===== src/rtl/qam_symbol_sequencer_if.sv =====
// Handshake and strobe bundle between the serial bit source / S2P front end
// and the QAM symbol sequencer.
interface qam_symbol_sequencer_if;
    logic       bit_valid;
    logic       bit_ready;
    logic       data_ready;
    logic       data_change;
    logic [2:0] bit_index;
    logic       symbol_strobe;
    logic       sym_update;

    // Bit source / S2P side
    modport master (
        output bit_valid,
        input  bit_ready, data_ready, data_change, bit_index, symbol_strobe, sym_update
    );

    // Sequencer side
    modport slave (
        input  bit_valid,
        output bit_ready, data_ready, data_change, bit_index, symbol_strobe, sym_update
    );
endinterface


===== src/rtl/qam_symbol_sequencer.sv =====
// QAM symbol sequencer: pulls serial bits into S2P at a fixed symbol cadence,
// marks symbol boundaries and counts symbols that finished late.
//
// state    | meaning
// ---------+-----------------------------------------------------------
// IDLE     | stopped; period counter parked at 0
// WAIT_BIT | bit_ready high, waiting for the source to present a bit
// ADVANCE  | one-cycle data_change strobe, bit_index steps
// HOLD     | symbol complete early, waiting for the period boundary
module qam_symbol_sequencer #(
    parameter int BITS_PER_SYMBOL = 2,
    parameter int SYMBOL_PERIOD   = 16,
    parameter int CNT_W           = 8
) (
    input  logic                   clock_i,
    input  logic                   reset_i,
    input  logic                   enable_i,
    qam_symbol_sequencer_if.slave  sif,
    output logic                   busy_o,
    output logic [7:0]             underrun_cnt_o
);

    typedef enum logic [1:0] {IDLE, WAIT_BIT, ADVANCE, HOLD} state_t;

    localparam logic [CNT_W-1:0] CNT_LAST = CNT_W'(SYMBOL_PERIOD - 1);
    localparam logic [2:0]       IDX_LAST = 3'(BITS_PER_SYMBOL - 1);

    state_t           state_q, state_d;
    logic [CNT_W-1:0] cnt_q, cnt_d;
    logic [2:0]       idx_q, idx_d;
    logic             late_q, late_d;
    logic [7:0]       ur_q, ur_d;
    logic             su1_q, su2_q;

    logic strobe;
    logic adv_last;
    logic underrun;

    assign strobe   = (cnt_q == CNT_LAST);
    assign adv_last = (state_q == ADVANCE) && (idx_q == IDX_LAST);

    // Next-state, period counter, bit index and underrun bookkeeping
    always_comb begin
        state_d  = state_q;
        cnt_d    = cnt_q;
        idx_d    = idx_q;
        late_d   = late_q;
        ur_d     = ur_q;
        underrun = 1'b0;

        if (state_q != IDLE) begin
            cnt_d = strobe ? '0 : cnt_q + CNT_W'(1);
        end

        case (state_q)
            IDLE: begin
                if (enable_i) state_d = WAIT_BIT;
            end
            WAIT_BIT: begin
                if (sif.bit_valid) state_d = ADVANCE;
                underrun = strobe;
            end
            ADVANCE: begin
                if (idx_q != IDX_LAST) begin
                    idx_d    = idx_q + 3'd1;
                    state_d  = WAIT_BIT;
                    underrun = strobe;
                end else begin
                    idx_d = '0;
                    if (late_q) begin
                        // Late symbol just completed: catch up without holding.
                        late_d  = 1'b0;
                        state_d = enable_i ? WAIT_BIT : IDLE;
                    end else if (strobe) begin
                        state_d = enable_i ? WAIT_BIT : IDLE;
                    end else begin
                        state_d = HOLD;
                    end
                end
            end
            HOLD: begin
                if (strobe) state_d = enable_i ? WAIT_BIT : IDLE;
            end
            default: state_d = IDLE;
        endcase

        // A late symbol is still finished so S2P slot alignment is preserved.
        if (underrun) begin
            late_d = 1'b1;
            if (ur_q != 8'hFF) ur_d = ur_q + 8'd1;
        end

        if (state_d == IDLE) cnt_d = '0;
    end

    // Single register bank for the FSM and its bookkeeping
    always_ff @(posedge clock_i or posedge reset_i) begin
        if (reset_i) begin
            state_q <= IDLE;
            cnt_q   <= '0;
            idx_q   <= '0;
            late_q  <= 1'b0;
            ur_q    <= '0;
            su1_q   <= 1'b0;
            su2_q   <= 1'b0;
        end else begin
            state_q <= state_d;
            cnt_q   <= cnt_d;
            idx_q   <= idx_d;
            late_q  <= late_d;
            ur_q    <= ur_d;
            // Two stages to line up with S2P's counter-then-output registers.
            su1_q   <= adv_last;
            su2_q   <= su1_q;
        end
    end

    assign sif.bit_ready     = (state_q == WAIT_BIT);
    assign sif.data_ready    = sif.bit_valid & (state_q == WAIT_BIT);
    assign sif.data_change   = (state_q == ADVANCE);
    assign sif.bit_index     = idx_q;
    assign sif.symbol_strobe = strobe;
    assign sif.sym_update    = su2_q;
    assign busy_o            = (state_q != IDLE);
    assign underrun_cnt_o    = ur_q;

endmodule

===== src/flat_wrapper.sv =====
// flat-port wrapper written by rule: the top's interface ports become plain ports
module qam_symbol_sequencer_flat 
#(
    parameter int BITS_PER_SYMBOL = 2,
    parameter int SYMBOL_PERIOD   = 16,
    parameter int CNT_W           = 8
)
  (clock_i, reset_i, enable_i, busy_o, underrun_cnt_o, sif_bit_valid, sif_bit_ready, sif_data_ready, sif_data_change, sif_bit_index, sif_symbol_strobe, sif_sym_update);
  qam_symbol_sequencer_if sif_i ();
  input  logic clock_i;
  input  logic reset_i;
  input  logic enable_i;
  output logic busy_o;
  output logic [7:0] underrun_cnt_o;
  input wire logic [$bits(sif_i.bit_valid)-1:0] sif_bit_valid;
  output wire logic [$bits(sif_i.bit_ready)-1:0] sif_bit_ready;
  output wire logic [$bits(sif_i.data_ready)-1:0] sif_data_ready;
  output wire logic [$bits(sif_i.data_change)-1:0] sif_data_change;
  output wire logic [$bits(sif_i.bit_index)-1:0] sif_bit_index;
  output wire logic [$bits(sif_i.symbol_strobe)-1:0] sif_symbol_strobe;
  output wire logic [$bits(sif_i.sym_update)-1:0] sif_sym_update;
  assign sif_i.bit_valid = sif_bit_valid;
  assign sif_bit_ready = sif_i.bit_ready;
  assign sif_data_ready = sif_i.data_ready;
  assign sif_data_change = sif_i.data_change;
  assign sif_bit_index = sif_i.bit_index;
  assign sif_symbol_strobe = sif_i.symbol_strobe;
  assign sif_sym_update = sif_i.sym_update;
  qam_symbol_sequencer #(.BITS_PER_SYMBOL(BITS_PER_SYMBOL), .SYMBOL_PERIOD(SYMBOL_PERIOD), .CNT_W(CNT_W)) u_core (.clock_i(clock_i), .reset_i(reset_i), .enable_i(enable_i), .sif(sif_i), .busy_o(busy_o), .underrun_cnt_o(underrun_cnt_o));
endmodule

===== config.mk =====
export PLATFORM = asap7
export DESIGN_NAME = qam_symbol_sequencer_flat
export DESIGN_NICKNAME = d
export VERILOG_FILES = /design/src/rtl/qam_symbol_sequencer_if.sv /design/src/rtl/qam_symbol_sequencer.sv /design/src/flat_wrapper.sv
export SDC_FILE = /design/constraint.sdc
export NUM_CORES = 1
export LEC_CHECK = 0
export BUFFER_PORTS_ARGS = -buffer_cell BUFx2_ASAP7_75t_R
export CAP_MARGIN = 20
export CORE_MARGIN = 2
export CORE_UTILIZATION = 51
export CORNER = TC
export CTS_CLUSTER_SIZE = 30
export DETAILED_ROUTE_END_ITERATION = 16
export GPL_TIMING_DRIVEN = 0
export PLACE_DENSITY = 0.85
export SYNTH_ARGS = -nofsm -noshare
export SYNTH_HDL_FRONTEND = slang
export SYNTH_SLANG_ARGS = --single-unit

===== constraint.sdc =====
# times in ps, capacitances in fF
create_clock -name clock_i -period 292 [get_ports clock_i]
set_input_delay 0 -clock clock_i [delete_from_list [all_inputs] [get_ports clock_i]]
set_output_delay 0 -clock clock_i [all_outputs]
set_load 3 [all_outputs]

# After elaboration in Yosys (flattened, before gate mapping)
# Index checks and enable logic that the tools add are counted.
# totals
regBits,24
out_inout_bits,17
wordCells,44
in_bits,4
# op_classes
n_mux,17
n_reduce_logical,8
n_bitwise,1
n_eq_ne,8
add_sub_neg,3
# ops
op,count
8-bit two-way mux,3
8-bit by 1-bit adder with 8-bit output (second input constant),2
2-bit two-way mux,6
8-bit by 4-bit == test with 1-bit output (second input constant),1
8-bit inequality test (second input constant),1
2-bit case mux with 4 select lines,1
2-bit nonzero test,3
1-bit two-way mux,5
2-bit == test (second input constant),2
2-bit zero test,2
2-bit AND reduction,2
3-bit by 1-bit adder with 3-bit output (second input constant),1
3-bit by 1-bit == test with 1-bit output (second input constant),1
3-bit two-way mux,1
3-bit by 1-bit inequality test with 1-bit output (second input constant),1
2-bit by 1-bit == test with 1-bit output (second input constant),1
2-bit by 1-bit inequality test with 1-bit output (second input constant),1
1-bit case mux with 2 select lines,1
1-bit AND,1
1-bit logical AND,1

# Longest topological paths before layout
# logic_depth
depth_word,7
mapped_depth,8
depth_no_buf,6

# Worst setup path after synthesis
# No wires, ideal clock.
# synth_path
kind,register to register
startpoint,reg u_core.cnt_q[0]
endpoint,"reg u_core.ur_q[6], in the netlist u_core.underrun_cnt_o[6]"
period_less_slack_ps,299.7
required_ps,273.1
arrival_ps,280.8
path_buffers,0
stages_incl_launch_ff,6
setup_ps,18.9
setup_slack_ps,-7.7
path_cell_list,DFFASRHQNx1 OR4x1 OR3x2 OR5x1 OR3x1 XNOR2x2
# synth_between
elab_chain_len,4
# synth_lines
element,line_no,text
from (decl),qam_symbol_sequencer.sv:29,"logic [CNT_W-1:0] cnt_q, cnt_d;"
from (signal assigned),qam_symbol_sequencer.sv:108,cnt_q <= cnt_d;
8-bit by 4-bit == test with 1-bit output (*),qam_symbol_sequencer.sv:39,assign strobe = (cnt_q == CNT_LAST);
1-bit two-way mux,qam_symbol_sequencer.sv:64,if (idx_q != IDX_LAST) begin
1-bit case mux with 2 select lines (*),qam_symbol_sequencer.sv:55,case (state_q)
2-bit AND reduction (no source line) (*),-,
to (signal assigned),qam_symbol_sequencer.sv:111,ur_q <= ur_d;
to (decl),qam_symbol_sequencer.sv:32,"logic [7:0] ur_q, ur_d;"
# Every way passes the cells marked *; elsewhere a longest branch is shown, timed or not.
# A chain may end at the register's enable or synchronous reset.

# Worst setup path after layout
# layout_path
startpoint,reg u_core.cnt_q[3]
endpoint,"reg u_core.ur_q[6], in the netlist u_core.underrun_cnt_o[6]"
# The elaborated chain is that of the path after synthesis.

==> metrics.txt <==
CTS Buffer Depth 2; violated checks negative setup slack; critical path class register to register; WL final 349 um; Worst Hold Launch sif_bit_valid; global route overflow 0; Hold Vio Cnt, Final 0; Ys Warns 1; worst reg-to-reg setup slack -2 ps; worst hold path type input port to register; synth top area cells DFFASRHQNx1 (50%), XNOR2x2 (5.3%), INVx1 (5.0%), AND3x1 (4.3%), OR2x2 (4.3%); fin crit period 294 ps; DP HPWL 262 um; post-route ant nets 0; top cell type's share of synthesized area 0.497; root buf cell BUFx2; H-tree levels 1; status finished with violations; Max FO, Critical Path 5; r2r endpoint u_core.underrun_cnt_o[6]$_DFFE_PP0P_; FF-to-FF Start u_core.cnt_q[3]$_DFFE_PP0P_; worst-case reg-to-reg path depth 5; Mapped Cells 123; CTS tree built; Final setup viols 1; DR WL M3 177 um; routed vias 1308; # Max-Cap Violations 0; worst slew pin tran 202 ps; Sw Share 0.393; maximum vdd ir drop 0.00932 V; Layout Cells excl Fill 226; Post-synth top cells DFFASRHQNx1 (24), INVx1 (21), AND3x1 (9), OR2x2 (9); max-slew violation count 0; nets@finish 189; top_reg_cell synth DFFASRHQNx1; fmax 3.40 GHz; sequential share of power 0.330; DR WL M4 39 um; RePlAce Congestion 0.515; core area 33.4 um2; CP startpoint kind register; Worst Path Arrival 330 ps; combinational cell fraction of total power 0.522; per-cell routed wire length 1.54 um; FP Rows 21; Initial Utilization 0.548; Tcrit/Tclk final 1.01; leading area contributor after synthesis DFFASRHQNx1; vias in the first global route 1247; crit end category register; all-layer global routing usage 0.0430; worst rel slew slack 0.368; CP Data Required Time 328 ps; Clk pwr share 0.148; clk slew on worst S/H paths 41 ps; DP Worst Slack -21.5 ps; Clock Latency Late Sink 51 ps; most frequent cell after synthesis DFFASRHQNx1; syn_area_per_cell 0.149 um2; asr flop ratio synth 1.00; hold path cells 4; I/O pin cnt 21; largest net degree at the start of global routing 25; die area 99.8 um2; Seq cells post-synth 24; sequential area share after synthesis 0.497; RSZ-0062 raised after global routing true; Hold EP u_core.state_q[0]$_DFF_PP0_; P&R area growth vs syn 29.1%; switching pwr 0.138 mW; Starting DRT DRC Count 35; remaining design rule violation count 0; drt first pass iters 2; Die Wd 9.99 um; pwr/cell area 14800 mW/mm2; final core occ 0.708; total clock sinks 24; worst hold slack 8.55 ps; Netlist cell types 29; n_diodes 0; first-pass GRT wire length 562 um; clock buffer count from CTS 3; Layout Skew 4.73 ps; internal power 0.213 mW; share of cells above drive strength 1 0.397; die height 9.99 um; setup ws final -2.34 ps; Post-Place Cells 208; vias per cell 5.79; buffers added on ports 20; DRT M2 WL 126 um; total power 0.351 mW; Leak 18.1 nW; synthesized cell area 18.3 um2
==> power by group through the flow <==
| stage | Sequential [mW] | Combinational, mW | Clock [mW] |
|---|---|---|---|
| after floorplan | 0.120 | 0.131 | 0 |
| after global placement | 0.122 | 0.155 | 0 |
| after detailed placement | 0.123 | 0.158 | 0 |
| after CTS | 0.117 | 0.175 | 0.0514 |
| after global routing | 0.117 | 0.190 | 0.0548 |
| final | 0.116 | 0.183 | 0.0520 |
==> state kept, by name, indices dropped and copies added, names as in the netlist <==
register,flops
u_core.underrun_cnt_o,8
u_core.cnt_q,8
u_core.state_q,2
u_core.late_q,1
u_core.sif.bit_index,3
u_core.sif.sym_update,1
u_core.su1_q,1
==> area by class of cell <==
cell class              count  area [um2]
plain buffers               2       0.160
clock buffers               4       0.394
fillers                   173        9.75
inverters                  21       0.919
multi-input cells          75        8.14
flip-flops and latches     24        9.10
well taps                  42        1.22
tie cells                  24        1.05
repair buffers             34        2.64
==> routing by layer <==
metal,up-vias,global-route usage,share of wire
M1,499,-,-
M2,715,0.0865,0.36
M3,83,0.0880,0.51
M4,11,0.0224,0.11
M5,0,0.0124,0.014
M6,0,0,0
M7,-,0,0
==> how the worst max path moves through the flow <==
stage / from / slack [ps] / to
global route: u_core.cnt_q[1]$_DFFE_PP0P_ / -6 / u_core.underrun_cnt_o[6]$_DFFE_PP0P_
finish: u_core.cnt_q[3]$_DFFE_PP0P_ / -2 / u_core.underrun_cnt_o[6]$_DFFE_PP0P_
CTS: u_core.cnt_q[3]$_DFFE_PP0P_ / -3 / u_core.underrun_cnt_o[6]$_DFFE_PP0P_
global placement: u_core.cnt_q[0]$_DFFE_PP0P_ / -20 / u_core.underrun_cnt_o[6]$_DFFE_PP0P_
floorplan: u_core.cnt_q[0]$_DFFE_PP0P_ / -8 / u_core.underrun_cnt_o[6]$_DFFE_PP0P_
detailed placement: u_core.cnt_q[0]$_DFFE_PP0P_ / -21 / u_core.underrun_cnt_o[6]$_DFFE_PP0P_
==> cell families after synthesis <==
logic type                after synthesis  synth area share
and+or+nand+nor                        48             0.245
buffers and inverters                  23            0.0590
DFF                                    24             0.497
AOI/OAI and AO/OA                      19             0.126
xor gates and xnor gates                8            0.0709
other                                   1           0.00239
==> repair_timing <==
| item | 4_1_cts | 5_1_grt |
|---|---|---|
| gates resized for setup | 0 | 1 |
| endpoints found under the setup margin | 14 | 6 |
| pin swaps | 4 | 5 |
| hold buffers | 3 | 0 |
| setup buffers | 8 | 3 |
| endpoints found under the hold margin | 25 | 0 |
==> placed cells by master (no fill, tap or decap), drive strengths merged <==
master / instances
NOR3: 1
BUF: 40
INV: 21
OR4: 3
AND4: 2
OR5: 1
OA21: 1
AND3: 9
OA211: 4
NOR2: 2
TIEHI: 24
NAND2: 7
AO222: 1
AO21: 4
XOR2: 1
OA22: 1
XNOR2: 7
OA31: 1
OR2: 10
AOI21: 2
OR3: 8
OAI21: 5
AND2: 5
DFFASRHQN: 24
==> through the flow <==
stage          setup TNS [ps]  area (um2)
6_report                -2.34        23.6
5_1_grt                 -19.7        23.6
4_1_cts                 -2.65        23.3
3_5_place_dp             -124        22.0
3_3_place_gp            -94.9        22.0
2_1_floorplan           -19.4        19.3
==> worst max-delay path, stage by stage (launching register included) <==
cell and delay, ps:
DFFASRHQNx1 71, OR4x1 45, OR3x2 42, OR5x1 57, OR3x1 34, XNOR2x2 29
No activity file was read; power rests on OpenSTA's default activity.
